===== config.mk =====
export PLATFORM = asap7
export DESIGN_NAME = neuron_seq_mac
export DESIGN_NICKNAME = d
export VERILOG_FILES = /design/src/rtl/neuron_pkg.sv /design/src/rtl/sm_mult.sv /design/src/rtl/neuron_seq_mac.sv
export SDC_FILE = /design/constraint.sdc
export NUM_CORES = 1
export LEC_CHECK = 0
export ABC_AREA = 1
export BUFFER_PORTS_ARGS = -buffer_cell BUFx2_ASAP7_75t_R
export CORE_MARGIN = 0.5
export CORE_UTILIZATION = 40
export CORNER = BC
export DETAILED_ROUTE_END_ITERATION = 12
export PLACE_DENSITY = 0.56
export SYNTH_ARGS = -nofsm -noshare
export SYNTH_HDL_FRONTEND = slang
export SYNTH_HIERARCHICAL = 1
export SYNTH_MINIMUM_KEEP_SIZE = 0
export SYNTH_SLANG_ARGS = --single-unit

===== constraint.sdc =====
# times in ps, capacitances in fF
create_clock -name clk -period 755 [get_ports clk]
set_input_delay 0 -clock clk [delete_from_list [all_inputs] [get_ports clk]]
set_output_delay 0 -clock clk [all_outputs]
set_load 1 [all_outputs]

===== src/rtl/neuron_pkg.sv =====
// Shared types and helpers for the sequential sign-magnitude neuron:
// FSM state encoding, accumulator sizing, sign conversion and saturation limit.
package neuron_pkg;

  typedef enum logic [1:0] {
    IDLE,
    MAC,
    FINAL,
    DONE
  } state_t;

  function automatic int acc_width(input int num_inputs, input int data_w);
    return 2 * (data_w - 1) + $clog2(num_inputs) + 1;
  endfunction

  // Callers size-cast the result down to their own product width.
  function automatic logic [63:0] sm_to_tc(input logic neg, input logic [63:0] mag);
    return neg ? (~mag + 64'd1) : mag;
  endfunction

  function automatic int sat_max(input int data_w);
    return (1 << (data_w - 1)) - 1;
  endfunction

endpackage


===== src/rtl/sm_mult.sv =====
// Combinational sign-magnitude multiplier returning a two's-complement product.
// Negative zero (zero magnitude with sign set) collapses to plain zero.
module sm_mult
  import neuron_pkg::*;
#(
  parameter int DATA_W = 8
) (
  input  logic [DATA_W-1:0]       a,
  input  logic [DATA_W-1:0]       w,
  output logic [2*(DATA_W-1):0]   product
);

  localparam int MAG_W = 2 * (DATA_W - 1);

  logic [MAG_W-1:0] mag;
  logic             neg;

  always_comb begin
    mag     = MAG_W'(a[DATA_W-2:0]) * MAG_W'(w[DATA_W-2:0]);
    neg     = (a[DATA_W-1] ^ w[DATA_W-1]) && (mag != '0);
    product = (MAG_W + 1)'(sm_to_tc(neg, 64'(mag)));
  end

endmodule


===== src/rtl/neuron_seq_mac.sv =====
// Sequential neuron: one sign-magnitude product per cycle, then rescale and saturate.
// Define NEURON_RELU_EN to clamp negative results to zero.
module neuron_seq_mac
  import neuron_pkg::*;
#(
  parameter int NUM_INPUTS = 8,
  parameter int DATA_W     = 8,
  parameter int FRAC_BITS  = 6
) (
  input  logic                         clk,
  input  logic                         rst_n,
  input  logic [NUM_INPUTS*DATA_W-1:0] inputs,
  input  logic [NUM_INPUTS*DATA_W-1:0] weights,
  input  logic                         start_signal,
  output logic [DATA_W-1:0]            out,
  output logic                         ready_signal
);

  localparam int ACC_W  = acc_width(NUM_INPUTS, DATA_W);
  localparam int PROD_W = 2 * (DATA_W - 1) + 1;
  localparam int IDX_W  = $clog2(NUM_INPUTS + 1);
  localparam logic [IDX_W-1:0] LAST_IDX = IDX_W'(NUM_INPUTS);
  localparam logic [ACC_W-1:0] SAT_MAX  = ACC_W'(sat_max(DATA_W));

  state_t state, next_state;
  logic   load, mac_step, finish;

  logic [NUM_INPUTS*DATA_W-1:0] in_reg, w_reg;
  logic [IDX_W-1:0]             idx, sel;
  logic [DATA_W-1:0]            a_sel, w_sel;
  logic [PROD_W-1:0]            prod, prod_reg;
  logic [ACC_W-1:0]             acc, acc_abs, shifted;
  logic                         acc_neg, res_neg;
  logic [DATA_W-2:0]            res_mag;
  logic [DATA_W-1:0]            result;

  always_ff @(posedge clk or negedge rst_n) begin
    if (!rst_n) state <= IDLE;
    else        state <= next_state;
  end

  always_comb begin
    next_state = state;
    load       = 1'b0;
    mac_step   = 1'b0;
    finish     = 1'b0;
    case (state)
      IDLE, DONE: begin
        if (start_signal) begin
          load       = 1'b1;
          next_state = MAC;
        end
      end
      MAC: begin
        mac_step = 1'b1;
        if (idx == LAST_IDX) next_state = FINAL;
      end
      FINAL: begin
        finish     = 1'b1;
        next_state = DONE;
      end
      default: next_state = IDLE;
    endcase
  end

  // Product is registered, so MAC runs one extra drain cycle to absorb the last term.
  always_comb begin
    sel   = (idx < LAST_IDX) ? idx : '0;
    a_sel = in_reg[sel*DATA_W +: DATA_W];
    w_sel = w_reg[sel*DATA_W +: DATA_W];
  end

  sm_mult #(.DATA_W(DATA_W)) u_mult (
    .a       (a_sel),
    .w       (w_sel),
    .product (prod)
  );

  always_comb begin
    acc_neg = acc[ACC_W-1];
    acc_abs = acc_neg ? (~acc + ACC_W'(1)) : acc;
    shifted = acc_abs >> FRAC_BITS;
    res_mag = (shifted > SAT_MAX) ? SAT_MAX[DATA_W-2:0] : shifted[DATA_W-2:0];
    res_neg = acc_neg && (res_mag != '0);
`ifdef NEURON_RELU_EN
    result  = res_neg ? '0 : {1'b0, res_mag};
`else
    result  = {res_neg, res_mag};
`endif
  end

  always_ff @(posedge clk or negedge rst_n) begin
    if (!rst_n) begin
      in_reg       <= '0;
      w_reg        <= '0;
      idx          <= '0;
      prod_reg     <= '0;
      acc          <= '0;
      out          <= '0;
      ready_signal <= 1'b0;
    end else begin
      if (load) begin
        in_reg       <= inputs;
        w_reg        <= weights;
        idx          <= '0;
        acc          <= '0;
        ready_signal <= 1'b0;
      end
      if (mac_step) begin
        prod_reg <= prod;
        idx      <= idx + IDX_W'(1);
        if (idx != '0) acc <= acc + {{(ACC_W - PROD_W){prod_reg[PROD_W-1]}}, prod_reg};
      end
      if (finish) begin
        out          <= result;
        ready_signal <= 1'b1;
      end
    end
  end

endmodule


===== asap7_excerpts/config.mk =====
# From asap7/config.mk (excerpt)
# A value set with ?= is a default, which the design's own settings replace.
export DONT_USE_CELLS          = *x1p*_ASAP7* *xp*_ASAP7*
export DONT_USE_CELLS          += SDF* ICG*
export MIN_ROUTING_LAYER       ?= M2
export MIN_CLK_ROUTING_LAYER   ?= M4
export MAX_ROUTING_LAYER       ?= M7

===== asap7_excerpts/tech.lef =====
# From asap7/lef/asap7_tech_1x_201209.lef (excerpt)
LAYER M1
  TYPE ROUTING ;
  DIRECTION VERTICAL ;
  PITCH 0.036 ;
  WIDTH 0.018 ;
END M1
LAYER M2
  TYPE ROUTING ;
  DIRECTION HORIZONTAL ;
  WIDTH 0.018 ;
  PITCH 0.045 0.036 ;
END M2
LAYER M3
  TYPE ROUTING ;
  DIRECTION VERTICAL ;
  PITCH 0.036 ;
  WIDTH 0.018 ;
END M3
LAYER M4
  TYPE ROUTING ;
  DIRECTION HORIZONTAL ;
  PITCH 0.048 ;
  WIDTH 0.024 ;
END M4
LAYER M5
  TYPE ROUTING ;
  DIRECTION VERTICAL ;
  PITCH 0.048 ;
  WIDTH 0.024 ;
END M5
LAYER M6
  TYPE ROUTING ;
  DIRECTION HORIZONTAL ;
  PITCH 0.064 ;
  WIDTH 0.032 ;
END M6
LAYER M7
  TYPE ROUTING ;
  DIRECTION VERTICAL ;
  PITCH 0.064 ;
  WIDTH 0.032 ;
  TYPE ROUTING ;
  DIRECTION VERTICAL ;
END M7
# From asap7/lef/asap7sc7p5t_28_R_1x_220121a.lef (excerpt)
SITE asap7sc7p5t
  CLASS CORE ;
  SIZE 0.054 BY 0.270 ;
END asap7sc7p5t

===== asap7_excerpts/setRC.tcl =====
# From asap7/setRC.tcl (excerpt)
# Resistance in kohm and capacitance in fF, per um of wire. Final timing uses extracted values instead.
set_layer_rc -layer M2 -resistance 4.62311E-02 -capacitance 1.84542E-01
set_layer_rc -layer M3 -resistance 3.63251E-02 -capacitance 1.53955E-01
set_layer_rc -layer M4 -resistance 2.03083E-02 -capacitance 1.89434E-01
set_layer_rc -layer M5 -resistance 1.93005E-02 -capacitance 1.71593E-01
set_layer_rc -layer M6 -resistance 1.18619E-02 -capacitance 1.76146E-01
set_layer_rc -layer M7 -resistance 1.25311E-02 -capacitance 1.47030E-01
set_wire_rc -signal -resistance 3.23151E-02 -capacitance 1.73323E-01
set_wire_rc -clock -resistance 5.13971E-02 -capacitance 1.44549E-01

===== asap7_excerpts/cells.lib =====
/* Excerpt of the cell library that the flow read, with its values unchanged. It holds, for a
   selection of cell families, the type with the most total area after synthesis of run 1. Some
   cells of the worst setup path after layout of run 1 are included. Delay tables are given for some
   arcs of that path, cut to the rows and columns near its slews and loads. Where several tables fit
   an arc's edges, the slowest sets its delay; tables that set no delay on this path are left out.
   Units and nominal conditions, the same in each file, are given once. Everything else is left out.
   */
/* asap7/lib/NLDM/asap7sc7p5t_AO_RVT_FF_nldm_211120.lib.gz */
library (asap7sc7p5t_AO_RVT_FF_nldm_211120) {
  delay_model : table_lookup;
  capacitive_load_unit (1,ff);
  leakage_power_unit : "1pW";
  time_unit : "1ps";
  voltage_unit : "1V";
  nom_temperature : 0;
  nom_voltage : 0.77;
  operating_conditions (PVT_0P77V_0C) {
    process : 1;
    temperature : 0;
    voltage : 0.77;
  }
  lu_table_template (delay_template_7x7_x1) {
    variable_1 : input_net_transition;
    variable_2 : total_output_net_capacitance;
  }
  cell (AO21x1_ASAP7_75t_R) {
    area : 0.08748;
    leakage_power () {
      value : 82.0151;
    }
    pin (Y) {
      direction : output;
      function : "(A1 * A2) + (B)";
      max_capacitance : 46.08;
    }
    pin (A1) {
      direction : input;
      capacitance : 0.620008;
    }
    pin (A2) {
      direction : input;
      capacitance : 0.634173;
    }
    pin (B) {
      direction : input;
      capacitance : 0.634463;
    }
  }
  cell (AOI21x1_ASAP7_75t_R) {
    area : 0.11664;
    pin (Y) {
      direction : output;
      function : "(!A1 * !B) + (!A2 * !B)";
      max_capacitance : 23.04;
      timing () {
        related_pin : "A1";
        timing_sense : negative_unate;
        timing_type : combinational;
        cell_rise (delay_template_7x7_x1) {
          index_1 ("10, 20");
          index_2 ("5.76, 11.52");
          values ( \
            "21.3279, 36.0135", \
            "23.6446, 38.3999" \
          );
        }
      }
    }
    pin (A1) {
      direction : input;
      capacitance : 1.23979;
    }
    pin (A2) {
      direction : input;
      capacitance : 1.08977;
    }
    pin (B) {
      direction : input;
      capacitance : 1.24162;
    }
  }
}
/* asap7/lib/NLDM/asap7sc7p5t_INVBUF_RVT_FF_nldm_220122.lib.gz */
library (asap7sc7p5t_INVBUF_RVT_FF_nldm_211120) {
  lu_table_template (delay_template_7x7_x1) {
    variable_1 : input_net_transition;
    variable_2 : total_output_net_capacitance;
  }
  cell (INVx1_ASAP7_75t_R) {
    area : 0.04374;
    pin (Y) {
      direction : output;
      function : "!A";
      max_capacitance : 46.08;
      timing () {
        related_pin : "A";
        timing_sense : negative_unate;
        timing_type : combinational;
        cell_rise (delay_template_7x7_x1) {
          index_1 ("5, 10, 20, 40");
          index_2 ("0.72, 1.44, 2.88");
          values ( \
            "5.14806, 7.10554, 10.9386", \
            "6.61307, 8.77241, 12.5882", \
            "8.68634, 11.5546, 16.0743", \
            "11.5826, 15.3862, 21.4407" \
          );
        }
      }
    }
    pin (A) {
      direction : input;
      capacitance : 0.683716;
    }
  }
}
/* asap7/lib/NLDM/asap7sc7p5t_OA_RVT_FF_nldm_211120.lib.gz */
library (asap7sc7p5t_OA_RVT_FF_nldm_211120) {
  lu_table_template (delay_template_7x7_x1) {
    variable_1 : input_net_transition;
    variable_2 : total_output_net_capacitance;
  }
  cell (OA21x2_ASAP7_75t_R) {
    area : 0.10206;
    pin (Y) {
      direction : output;
      function : "(A1 * B) + (A2 * B)";
      max_capacitance : 92.16;
      timing () {
        related_pin : "A1";
        timing_sense : positive_unate;
        timing_type : combinational;
        cell_fall (delay_template_7x7_x1) {
          index_1 ("10, 20");
          index_2 ("1.44, 2.88");
          values ( \
            "18.0556, 20.5361", \
            "20.2547, 22.7275" \
          );
        }
      }
    }
    pin (A1) {
      direction : input;
      capacitance : 0.618357;
    }
    pin (A2) {
      direction : input;
      capacitance : 0.64849;
    }
    pin (B) {
      direction : input;
      capacitance : 0.636321;
    }
  }
}
/* asap7/lib/NLDM/asap7sc7p5t_SIMPLE_RVT_FF_nldm_211120.lib.gz */
library (asap7sc7p5t_SIMPLE_RVT_FF_nldm_250407) {
  lu_table_template (delay_template_7x7) {
    variable_1 : input_net_transition;
    variable_2 : total_output_net_capacitance;
  }
  cell (FAx1_ASAP7_75t_R) {
    area : 0.20412;
    pin (CON) {
      direction : output;
      function : "(!A * !B) + (!A * !CI) + (!B * !CI)";
      max_capacitance : 46.08;
    }
    pin (SN) {
      direction : output;
      function : "(A * B * !CI) + (A * !B * CI) + (!A * B * CI) + (!A * !B * !CI)";
      max_capacitance : 46.08;
      timing () {
        related_pin : "CI";
        timing_sense : positive_unate;
        timing_type : combinational;
        when : "(!A * B)";
        cell_fall (delay_template_7x7) {
          index_1 ("5, 10");
          index_2 ("0.72, 1.44");
          values ( \
            "26.2513, 35.3848", \
            "27.638, 36.8233" \
          );
        }
      }
    }
    pin (A) {
      direction : input;
      capacitance : 2.04328;
    }
    pin (B) {
      direction : input;
      capacitance : 2.24198;
    }
    pin (CI) {
      direction : input;
      capacitance : 1.65129;
    }
  }
  cell (NOR2x1_ASAP7_75t_R) {
    area : 0.08748;
    cell_leakage_power : 45.8729;
    leakage_power () {
      value : 45.8729;
    }
    pin (Y) {
      direction : output;
      function : "(!A * !B)";
      max_capacitance : 46.08;
    }
    pin (A) {
      direction : input;
      capacitance : 1.08944;
    }
    pin (B) {
      direction : input;
      capacitance : 1.10419;
    }
  }
  cell (XOR2x2_ASAP7_75t_R) {
    area : 0.16038;
    pin (Y) {
      direction : output;
      function : "(A * !B) + (!A * B)";
      max_capacitance : 92.16;
      timing () {
        related_pin : "A";
        timing_sense : non_unate;
        timing_type : combinational;
        cell_rise (delay_template_7x7) {
          index_1 ("5, 10, 20, 40");
          index_2 ("1.44, 2.88, 5.76");
          values ( \
            "23.4709, 26.0977, 30.5693", \
            "24.9618, 27.5928, 32.0635", \
            "27.5547, 30.1879, 34.6614", \
            "31.3886, 34.001, 38.463" \
          );
        }
      }
    }
    pin (A) {
      direction : input;
      capacitance : 0.995826;
    }
    pin (B) {
      direction : input;
      capacitance : 1.08174;
    }
  }
}
/* asap7/lib/NLDM/asap7sc7p5t_SEQ_RVT_FF_nldm_220123.lib */
library (asap7sc7p5t_SEQ_RVT_FF_nldm_220123) {
  cell (DFFASRHQNx1_ASAP7_75t_R) {
    area : 0.37908;
    leakage_power () {
      value : 190.671;
    }
    pin (QN) {
      direction : output;
      function : "IQN";
      max_capacitance : 46.08;
    }
    pin (CLK) {
      direction : input;
      capacitance : 0.503152;
    }
    pin (D) {
      direction : input;
      capacitance : 0.623429;
    }
    pin (RESETN) {
      direction : input;
      capacitance : 0.802909;
    }
    pin (SETN) {
      direction : input;
      capacitance : 1.16446;
    }
    ff (IQN,IQNN) {
      clear : "!SETN";
      clocked_on : "CLK";
      next_state : "!D";
      preset : "!RESETN";
    }
  }
}

* Use of the excerpt's cells after synthesis of run 1
Cells by type:
- DFFASRHQNx1 | number 176, area 66.718 sq um
- NOR2x1 | number 235, area 20.558 sq um
- AO21x1 | number 188, area 16.446 sq um
- XOR2x2 | number 56, area 8.981 sq um
- OA21x2 | number 73, area 7.450 sq um
- INVx1 | number 118, area 5.161 sq um
- FAx1 | number 24, area 4.899 sq um
- AOI21x1 | number 40, area 4.666 sq um
- types not in the excerpt (32) | number 479, area 51.861 sq um
- total | number 1389, area 186.741 sq um

* Worst setup path after layout of run 1, arc by arc
With extracted wires. A load is pins plus wire; the timer also models wire resistance, so a delay can differ from the table's value at that load.
Launch: path kind reg-to-reg, clock arrival at the launching flip-flop 62.7 ps
Arcs:
- DFFASRHQNx1 | timing arc CLK -> QN, edges rise -> fall, wire delay to the input 0.0 ps, input transition 11.3 ps, output load 1.53 fF, arc delay 42.7 ps, arrival at the output 105.4 ps
- BUFx3 | timing arc A -> Y, edges fall -> fall, wire delay to the input 0.1 ps, input transition 19.6 ps, output load 24.23 fF, arc delay 29.8 ps, arrival at the output 135.3 ps
- NAND2x1 | timing arc A -> Y, edges fall -> rise, wire delay to the input 4.8 ps, input transition 51.0 ps, output load 0.73 fF, arc delay 18.2 ps, arrival at the output 158.3 ps
- BUFx3 | timing arc A -> Y, edges rise -> rise, wire delay to the input 0.1 ps, input transition 18.5 ps, output load 25.33 fF, arc delay 30.7 ps, arrival at the output 189.1 ps
- AO221x1 | timing arc C -> Y, edges rise -> rise, wire delay to the input 14.1 ps, input transition 72.6 ps, output load 0.73 fF, arc delay 26.2 ps, arrival at the output 229.4 ps
- AND3x1 | timing arc A -> Y, edges rise -> rise, wire delay to the input 0.1 ps, input transition 10.9 ps, output load 2.15 fF, arc delay 22.1 ps, arrival at the output 251.5 ps
- NOR2x1 | timing arc A -> Y, edges rise -> fall, wire delay to the input 0.6 ps, input transition 19.0 ps, output load 8.57 fF, arc delay 29.1 ps, arrival at the output 281.3 ps
- AND2x2 | timing arc A -> Y, edges fall -> fall, wire delay to the input 1.0 ps, input transition 50.1 ps, output load 1.80 fF, arc delay 27.5 ps, arrival at the output 309.8 ps
- FAx1 | timing arc CI -> SN, edges fall -> fall, wire delay to the input 0.2 ps, input transition 9.6 ps, output load 0.94 fF, arc delay 30.2 ps, arrival at the output 340.2 ps
- INVx1 | timing arc A -> Y, edges fall -> rise, wire delay to the input 0.1 ps, input transition 23.1 ps, output load 2.37 fF, arc delay 15.1 ps, arrival at the output 355.4 ps
- FAx1 | timing arc B -> SN, edges rise -> rise, wire delay to the input 0.2 ps, input transition 19.8 ps, output load 0.94 fF, arc delay 31.0 ps, arrival at the output 386.7 ps
- INVx1 | timing arc A -> Y, edges rise -> fall, wire delay to the input 0.1 ps, input transition 29.3 ps, output load 2.29 fF, arc delay 14.3 ps, arrival at the output 401.1 ps
- [... 5 more ...]
- INVx1 | timing arc A -> Y, edges fall -> rise, wire delay to the input 0.2 ps, input transition 13.6 ps, output load 1.33 fF, arc delay 9.4 ps, arrival at the output 546.4 ps
- AND2x2 | timing arc B -> Y, edges rise -> rise, wire delay to the input 0.1 ps, input transition 11.6 ps, output load 0.71 fF, arc delay 15.2 ps, arrival at the output 561.7 ps
- INVx1 | timing arc A -> Y, edges rise -> fall, wire delay to the input 0.0 ps, input transition 6.3 ps, output load 1.90 fF, arc delay 7.8 ps, arrival at the output 569.6 ps
- OA21x2 | timing arc A1 -> Y, edges fall -> fall, wire delay to the input 0.1 ps, input transition 11.4 ps, output load 2.20 fF, arc delay 19.6 ps, arrival at the output 589.3 ps
- XOR2x2 | timing arc A -> Y, edges fall -> rise, wire delay to the input 0.1 ps, input transition 10.7 ps, output load 2.05 fF, arc delay 26.2 ps, arrival at the output 615.6 ps
- INVx1 | timing arc A -> Y, edges rise -> fall, wire delay to the input 0.1 ps, input transition 10.8 ps, output load 2.50 fF, arc delay 10.6 ps, arrival at the output 626.3 ps
- NAND3x1 | timing arc C -> Y, edges fall -> rise, wire delay to the input 0.2 ps, input transition 15.1 ps, output load 2.76 fF, arc delay 19.9 ps, arrival at the output 646.4 ps
- NOR3x1 | timing arc A -> Y, edges rise -> fall, wire delay to the input 0.2 ps, input transition 26.7 ps, output load 1.33 fF, arc delay 13.1 ps, arrival at the output 659.7 ps
- AOI21x1 | timing arc A1 -> Y, edges fall -> rise, wire delay to the input 0.1 ps, input transition 16.3 ps, output load 10.89 fF, arc delay 35.4 ps, arrival at the output 695.2 ps
- NAND2x1 | timing arc B -> Y, edges rise -> fall, wire delay to the input 1.1 ps, input transition 70.1 ps, output load 1.13 fF, arc delay 12.4 ps, arrival at the output 708.7 ps
- NAND2x1 | timing arc A -> Y, edges fall -> rise, wire delay to the input 0.1 ps, input transition 18.3 ps, output load 0.82 fF, arc delay 12.1 ps, arrival at the output 720.9 ps
- AO21x1 | timing arc A1 -> Y, edges rise -> rise, wire delay to the input 0.1 ps, input transition 12.6 ps, output load 0.84 fF, arc delay 13.9 ps, arrival at the output 734.9 ps
End of the path: data arrival time 735.0 ps, data required time 796.1 ps, path slack 61.1 ps

==> metrics.md, run 1 <==
| Metric | Value |
|---|---|
| Fraction of layout cells with a size suffix above 1 | `between 40% and 50%` |
| Post-DRT Antenna Nets | `0` |
| CTS resizes | `0` |
| Tot GR Track Use | `between 10 and 15%` |
| Gpl congestion | `about 0.56` |
| Post-synthesis sequential area ratio | `a little over a third` |
| Final Hold Viols | `0` |
| Detailed router's first-iteration violation count | `about 400` |
| Clock Skews | `19.9 ps` |
| Diodes inserted | `0` |
| Setup crit end kind | `register` |
| Endpoints failing setup | `0` |
| H-tree depth | `4` |
| Path depth of the worst reg2reg path | `27` |
| CTS tree | `built` |
| Placed Area | `203 µm²` |
| Pre-antenna DRT Iters | `4` |
| CTS Buf Count | `17` |
| Critical Path Fanout Max | `35` |
| Synth unique cells | `40` |
| Critical path arrival | `735 ps` |
| Synth warn | `33` |
| F_max | `~1400 MHz` |
| Critical Path Start | `idx[3]$_DFFE_PN0P_` |
| Post-route minimum period | `slightly below 700 ps` |
| WL per Instance | `just under 2 µm` |
| Status | `finished, final reports clean` |
| Vias in the first global route | `between 10,000 and 15,000` |
| WL M2 | `approximately 1800 µm` |
| Synth Cell Area | `roughly 190 µm²` |
| First-pass GRT wire length | `around 6700 µm` |
| Slew @ Worst Pin | `282 ps` |
| Worst Hold Launch | `weights[30]` |
| Setup_tns | `0 ps` |
| Setup crit start kind | `register` |
| Dpl hpwl | `approximately 3000 µm` |
| Post-route cell area | `261 µm²` |
| Die Y | `about 23 µm` |
| Fillers | `2,110` |
| Area of the die | `slightly above 500 µm²` |
| Largest net degree at the start of global routing | `around 120` |
| Tcrit/Tclk final | `about 90%` |
| Max_slew headroom | `approximately an eighth` |
| DRC Markers | `0` |
| Grt ovf | `0` |
| I/O Buffers | `approximately 140` |
| RR Startpoint | `idx[3]$_DFFE_PN0P_` |
| Clock root cell | `BUFx8` |
| Number of synthesized register bits | `between 150 and 200` |
| Post-DR vias/cell | `about 6.4` |
| CTS Buffer Depth | `2` |
| Wire length on M3 | `~2700 µm` |
| Mapped Cells | `1,389` |
| Kind of critical path | `reg2reg` |
| Worst Hold Path Cells | `7` |
| Initial core utilization | `40.6%` |
| Clock latency on the worst-skew pair | `73 ps` |
| Slew Viols, Final | `0` |
| RSZ-0062 raised after global routing | `false` |
| Max_cap viols | `0` |
| I/O pins | `140` |
| Post-Route WL | `4920 µm` |
| # clock sinks | `around 180` |
| Die width | `22.6 µm` |
| Mean post-synth cell area | `~0.13 µm²` |
| Net count, final | `around 2,500` |
| HP Class | `in2reg` |
| CTS clk-pin slew, worst paths | `roughly 14 ps` |
| Area Overhead vs Synth | `39.6%` |
| Routed length on M4 | `349 µm` |
| Core Area | `between 400 and 500 µm²` |
| CP required | `~800 ps` |
| # rows | `79` |
| Vias | `approximately 16,000` |
[layout by cell type (no fill, tap or decap), types with 17 or more instances in the layout]
cell type    synthesis  layout
BUFx2               41     816
XOR2x2              56      56
OA21x2              73      73
AO21x1             188     188
OAI21x1             49      49
NAND2x1             98      98
DFFASRHQNx1        176     176
AOI21x1             40      40
OA211x2             17      17
NOR2x1             235     235
FAx1                24      24
AND3x1              20      20
INVx1              118     118
AND2x2              70      70
AO22x1              17      17
TIEHIx1              1     176
AO221x1             19      19
[path summary, 6_finish.rpt]
kind                                      endpoint  slack (ps)
max                        prod_reg[4]$_DFFE_PN0P_          61
min                          w_reg[30]$_DFFE_PN0P_        0.09
max reg2reg                prod_reg[4]$_DFFE_PN0P_          61
min reg2reg                     out[6]$_DFFE_PN0P_          38
max in group asynchronous    w_reg[39]$_DFFE_PN0P_         674
min in group asynchronous         acc[4]$_DFF_PN0_           5
[worst max-delay path, stage by stage, from the launching register on]
cell and delay (ps):
DFFASRHQNx1 43, BUFx3 30, NAND2x1 18, BUFx3 31, AO221x1 26, AND3x1 22
NOR2x1 29, AND2x2 28, FAx1 30, INVx1 15, FAx1 31, INVx1 14
FAx1 40, INVx1 14, FAx1 46, XNOR2x2 35, INVx1 9, AND2x2 15
INVx1 8, OA21x2 20, XOR2x2 26, INVx1 11, NAND3x1 20, NOR3x1 13
AOI21x1 35, NAND2x1 12, NAND2x1 12, AO21x1 14
[area by class of cell]
class                      count  area, µm²  share of cell area, %
tap                          158       4.61                   1.77
sequential                   176       66.7                   25.6
clock buffer                  20       5.89                   2.26
timing repair buffer         828       60.8                   23.3
inverter                     132       6.07                   2.33
multi-input combinational   1000        106                   40.8
tie                          176       7.70                   2.95
clock inverter                12       2.54                  0.973
[metal layers]
layer | track usage (%) | up-vias | part of all wire, %
M1 | - | 6178 | -
M2 | 23.2 | 8814 | 36
M3 | 22.1 | 963 | 55
M4 | 2.09 | 114 | 7.1
M5 | 2.18 | 0 | 2.3
M6 | 0 | 0 | 0
M7 | 0 | - | 0
[kinds of logic after synthesis]
kind of cell | synth area share, %
AND/OR/NAND/NOR | 23.0
XOR/XNOR | 7.24
buffers and inverters | 7.30
adder cells (fa/ha/maj) | 3.04
AO/OA/AOI/OAI | 23.7
flip-flops | 35.7
other | 0.0234
[cells in the mapped netlist (all sizes together)]
library cell    n  area [µm²]
NAND2         105        9.59
NOR2          243        21.7
AO21          188        16.4
INV           132        6.07
XNOR2          19        3.13
OA211          17        1.98
AO221          19        2.77
FA             24        4.90
AOI22           8        1.17
AND2           71        6.27
AND3           21        1.85
XOR2           64        10.4
NOR3            7        1.12
DFFASRHQN     176        66.7
OA21           73        7.45
AO32            8       0.933
AO22           17        2.23
OAI21          49        5.72
BUF            80        7.57
OR2             4       0.350
AOI21          40        4.67
TIEHI           1      0.0437
MAJ             6       0.787
AOI211          1       0.175
NAND3          10        1.87
OAI22           5       0.729
OR4             1       0.102
[repair_timing]
| item | in CTS | in global routing |
|---|---|---|
| setup buffers | 0 | 0 |
| hold buffers | 366 | 313 |
| hold endpoints to repair | 222 | 222 |
[per-stage QoR]
step                setup slack [ps]  hold slack (ps)  util, %  cells
floorplan                        136            -16.9        -   1564
global placement                77.0             14.7     44.1   1791
detailed placement              67.5             14.9     44.1   1791
CTS                             61.4            -48.3     51.7   2189
global route                    27.8            -1.49     56.7   2502
finish                          61.1           0.0944     56.7   2502
Power of run 1 is left out: the tool's default activity adds up to more than one toggle a clock period on the data nets, which glitch-free logic cannot reach.
==> inputs of run 2 (changes only) <==
CORE_UTILIZATION = 30   (was 40)
CTS_CLUSTER_SIZE = 25   (was default)
PLACE_DENSITY = 0.44   (was 0.56)
REMOVE_ABC_BUFFERS = 1   (was default)
==> run 2 against run 1 <==
Effect of this change:
- maximum frequency is 0.89% higher
- first-iteration DRC count down 25%
- sequential share of layout area grew 0.14 points
- critical endpoint unchanged
- largest cell class unchanged
==> metrics.md, run 2 (same netlist as run 1, synthesis figures left out) <==
| Metric | Value |
|---|---|
| Status | `finished, final reports clean` |
| Clock root cell | `BUFx8` |
| WL per Instance | `roughly 1.9 µm` |
| GR peak layer | `M2` |
| Area of the die | `between 600 and 700 µm²` |
| Max_slew headroom | `a little over a quarter` |
| Vias in the first global route | `13,700` |
| CP max stage delay | `46 ps` |
| Initial core utilization | `a little under a third` |
| Commonest non-fill, non-tap cell in the layout | `BUFx2` |
| Clock latency on the worst-skew pair | `about 66 ps` |
| CTS clk-pin slew, worst paths | `between 10 and 15 ps` |
| RSZ-0062 raised after global routing | `false` |
| Clock Skews | `8.56 ps` |
| Endpoints failing setup | `0` |
| Placed Area | `~200 µm²` |
| Kind of critical path | `reg2reg` |
| Critical Path Fanout Max | `32` |
| CP required | `between 700 and 800 ps` |
| CTS resizes | `0` |
| Die Y | `between 20 and 30 µm` |
| Final core occ | `41.9%` |
| CTS Buffer Depth | `2` |
| Vias | `about 15,000` |
| Commonest non-fill, non-tap cells in the layout | `BUFx2, NOR2x1, AO21x1` |
| Setup crit end kind | `register` |
| Critical path arrival | `between 700 and 800 ps` |
| Slew @ Worst Pin | `235 ps` |
| Postcts setup bufs | `0` |
| Post-Route WL | `around 4800 µm` |
| H-tree depth | `4` |
| Diodes inserted | `0` |
| Post-route minimum period | `~690 ps` |
| Detailed router's first-iteration violation count | `roughly 310` |
| Setup crit start kind | `register` |
| Cts hold-fix bufs | `roughly 370` |
| # rows | `92` |
| Routing usage on M2 | `19.0%` |
| Slew Viols, Final | `0` |
| Fraction of layout cells with a size suffix above 1 | `47.5%` |
| CTS Buf Count | `17` |
| Max_cap viols | `0` |
| First-pass GRT wire length | `just under 7000 µm` |
| Post-DR vias/cell | `just over 6` |
| Grt M4 use | `under 10%` |
| Largest net degree at the start of global routing | `approximately 110` |
| Net count, final | `between 2,000 and 2,500` |
| HP Class | `in2reg` |
| # clock sinks | `roughly 180` |
| Final Hold Viols | `0` |
| Tot GR Track Use | `8.07%` |
| Pre-antenna DRT Iters | `4` |
| I/O Buffers | `between 100 and 150` |
| CP dominant cell by count | `INVx1` |
| DRC Markers | `0` |
| Gpl congestion | `0.536` |
| Slowest CP cell | `FAx1` |
| Post-route cell area | `roughly 260 µm²` |
| GR Util M3 | `17.1%` |
| Post-DRT Antenna Nets | `0` |
| Dpl hpwl | `3180 µm` |
| Area Overhead vs Synth | `38.8%` |
| I/O pins | `140` |
| Fillers | `just over 3,000` |
| Tcrit/Tclk final | `a little over 90%` |
| F_max | `roughly 1500 MHz` |
| Core Area | `between 600 and 700 µm²` |
| CTS tree | `built` |
| Grt ovf | `0` |
| Die width | `~26 µm` |
-- run 2: cell count changes in the layout (fill, tap and decap cells not counted), moves of 2 or more --
| cell | previous run | this run |
|---|---|---|
| BUFx3 | 8 | 12 |
| CKINVDCx5p33 | 2 | 0 |
| BUFx2 | 816 | 778 |
| CKINVDCx6p67 | 3 | 5 |
| BUFx8 | 4 | 2 |
| INVx3 | 3 | 1 |
-- run 2: layout make-up --
cell class	instances	area [µm²]	share of cell area (%)
Clock inverter	13	2.99	1.15
Clock buffer	19	5.72	2.20
Multi-Input combinational cell	1000	106	41.0
Tie cell	176	7.70	2.97
Inverter	132	6.07	2.34
Tap cell	184	5.37	2.07
Timing Repair Buffer	794	58.3	22.5
Sequential cell	176	66.7	25.7
-- run 2: metal layers --
metal	routed length, µm	share of wire (%)
M6	0	0
M2	1890	40
M3	2540	53
M4	251	5.3
M7	0	0
M5	91	1.9
-- run 2: critical path: cells and delay by family, from the launching register on --
kind	cells	cell delay, ps
AO/OA/AOI/OAI	5	109
XOR/XNOR	2	62
adder cells (fa/ha/maj)	4	144
buffers and inverters	9	138
AND/OR/NAND/NOR	8	161
flip-flops	1	43
-- run 2: path summary, 6_finish.rpt --
check / start / end / slack [ps] / cells past startpoint
min: inputs[9] / in_reg[9]$_DFFE_PN0P_ / 0.7 / 6
max: idx[3]$_DFFE_PN0P_ / prod_reg[4]$_DFFE_PN0P_ / 67 / 28
max reg2reg: idx[3]$_DFFE_PN0P_ / prod_reg[4]$_DFFE_PN0P_ / 67 / 28
min in group asynchronous: rst_n / in_reg[56]$_DFFE_PN0P_ / 5 / 5
max in group asynchronous: rst_n / in_reg[28]$_DFFE_PN0P_ / 633 / 6
min reg2reg: out[6]$_DFFE_PN0P_ / out[6]$_DFFE_PN0P_ / 38 / 1
-- run 2: stage by stage --
step                      setup WS [ps]  setup TNS (ps)  std cells  hold slack (ps)
after floorplan                   -73.7            -835       1484            -16.9
after detailed placement           69.3               0       1822             14.9
after global placement             73.3               0       1822             14.8
after global routing               29.3               0       2494            0.914
final                              67.3               0       2494            0.680
after CTS                          66.8               0       2226            -45.8
Power of run 2 is left out for the same reason.
==> inputs of run 3 (changes only) <==
CAP_MARGIN = 10   (was default)
RECOVER_POWER = 100   (was default)
==> run 3 against run 2 <==
Effect of this change:
- the run now ends with capacitance limit, slew limit unresolved
- die area unchanged
- utilization decreased by 0.061 points
- register-to-register slack got worse by 13 ps
- first-iteration DRC count decreased by 2.6%
- worst hold slack about the same
- highest routed layer unchanged
==> metrics.md, run 3 (same netlist as run 1, synthesis figures left out) <==
| Metric | Value |
|---|---|
| Status | `finished with violations` |
| Failing checks | `capacitance limit, slew limit` |
| Max_cap viols | `1` |
| Postcts setup bufs | `0` |
| CTS tree | `built` |
| Pre-antenna DRT Iters | `4` |
| CP max stage delay | `approximately 47 ps` |
| Gpl congestion | `approximately 0.54` |
| WL M2 | `between 1500 and 2000 µm` |
| Area Overhead vs Synth | `38.6%` |
| Kind of critical path | `reg2reg` |
| Worst Hold Launch | `inputs[9]` |
| Vias in the first global route | `around 14,000` |
| Routed length on M4 | `between 200 and 300 µm` |
| Fraction of layout cells with a size suffix above 1 | `47.4%` |
| CP dominant cell by count | `INVx1` |
| CTS Buf Count | `17` |
| Detailed router's first-iteration violation count | `roughly 300` |
| Final core occ | `41.9%` |
| Commonest non-fill, non-tap cell in the layout | `BUFx2` |
| Critical path's top delay family | `simple AND/OR/NAND/NOR gates` |
| Final Hold Viols | `0` |
| RR Startpoint | `idx[3]$_DFFE_PN0P_` |
| Post-DRT Antenna Nets | `0` |
| Tcrit/Tclk final | `between 90% and 100%` |
| Diodes inserted | `0` |
| Setup crit end kind | `register` |
| CP required | `about 800 ps` |
| Clock root cell | `BUFx8` |
| I/O pins | `140` |
| Area of the die | `approximately 670 µm²` |
| Largest net degree at the start of global routing | `106` |
| HP Class | `in2reg` |
| Post-route minimum period | `between 700 and 800 ps` |
| Clock latency on the worst-skew pair | `between 60 and 70 ps` |
| CTS clk-pin slew, worst paths | `approximately 15 ps` |
| H-tree depth | `4` |
| Vias | `between 15,000 and 20,000` |
| Critical Path Start | `idx[3]$_DFFE_PN0P_` |
| Storage cell area | `~67 µm²` |
| Max_slew headroom | `-24.6%` |
| Buffers plus inverters on the worst setup path | `9` |
| DRC Markers | `0` |
| Post-Route WL | `about 4800 µm` |
| Slew Viols, Final | `160` |
| Clock Skews | `just under 9 ps` |
| Dpl hpwl | `3180 µm` |
| # clock sinks | `176` |
| Setup crit start kind | `register` |
| Critical path arrival | `~750 ps` |
| DR top layer | `M5` |
| Die Y | `between 20 and 30 µm` |
| First-pass GRT wire length | `between 6000 and 7000 µm` |
| Fillers | `slightly above 3,000` |
| Initial core utilization | `between 30% and 40%` |
| F_max | `around 1400 MHz` |
| WL per Instance | `roughly 1.9 µm` |
| Die width | `25.9 µm` |
| Commonest non-fill, non-tap cells in the layout | `BUFx2, NOR2x1, AO21x1` |
| Tot GR Track Use | `just over 8%` |
| Post-DR vias/cell | `about 6.1` |
| Slew @ Worst Pin | `399 ps` |
| RSZ-0062 raised after global routing | `false` |
| Grt ovf | `0` |
| Endpoints failing setup | `0` |
| Multi-input gate area | `106 µm²` |
| Critical Path Fanout Max | `32` |
| I/O Buffers | `between 100 and 150` |
| # rows | `92` |
| Wire length on M3 | `roughly 2500 µm` |
| Core Area | `618 µm²` |
| CTS Buffer Depth | `2` |
| Slowest CP cell | `BUFx2` |
| WHS | `around 0.64 ps` |
| Net count, final | `about 2,500` |
==> run 3: layer usage <==
layer / global-route usage (%) / vias to the layer above
M7: 0 / -
M6: 0 / 0
M5: 1.46 / 0
M4: 1.54 / 95
M3: 17.1 / 573
M2: 19.0 / 8525
M1: - / 6106
==> run 3: worst register-to-register path: cells and delay by family, from the launching register on <==
| kind | cells | stage delay, ps |
|---|---|---|
| AO/OA/AOI/OAI | 5 | 117 |
| adder cells (fa/ha/maj) | 4 | 146 |
| buffers and inverters | 9 | 151 |
| AND/OR/NAND/NOR | 8 | 166 |
| flip-flops | 1 | 43 |
| XOR/XNOR | 2 | 62 |
==> run 3: through the flow <==
stage | worst slack (ps) | instances | area (µm²) | TNS, ps
6_report | 54.1 | 2494 | 259 | 0
5_1_grt | 16.9 | 2494 | 259 | 0
4_1_cts | 66.8 | 2226 | 240 | 0
3_5_place_dp | 69.3 | 1822 | 204 | 0
3_3_place_gp | 73.3 | 1822 | 204 | 0
2_1_floorplan | -73.7 | 1484 | 187 | -835
==> run 3: area by class of cell <==
class	count	area share, %
clock buffer	19	2.21
clock inverter	13	1.15
inverter	132	2.31
multi-input combinational	1000	41.1
sequential	176	25.8
tap	184	2.07
tie	176	2.97
timing repair buffer	794	22.4
==> run 3: final timing paths <==
path | to | slack, ps | cells after the start
setup reg to reg | prod_reg[4]$_DFFE_PN0P_ | 54 | 28
min in group asynchronous | in_reg[56]$_DFFE_PN0P_ | 16 | 5
hold / removal | in_reg[9]$_DFFE_PN0P_ | 0.6 | 6
hold reg to reg | out[6]$_DFFE_PN0P_ | 38 | 1
setup / recovery | prod_reg[4]$_DFFE_PN0P_ | 54 | 28
max in group asynchronous | in_reg[28]$_DFFE_PN0P_ | 543 | 6
==> run 3: what timing repair did <==
| action | CTS | global route |
|---|---|---|
| hold endpoints to repair | 184 | 182 |
| gates resized for setup | 0 | 0 |
| hold buffers | 372 | 268 |
Power of run 3 is left out for the same reason.
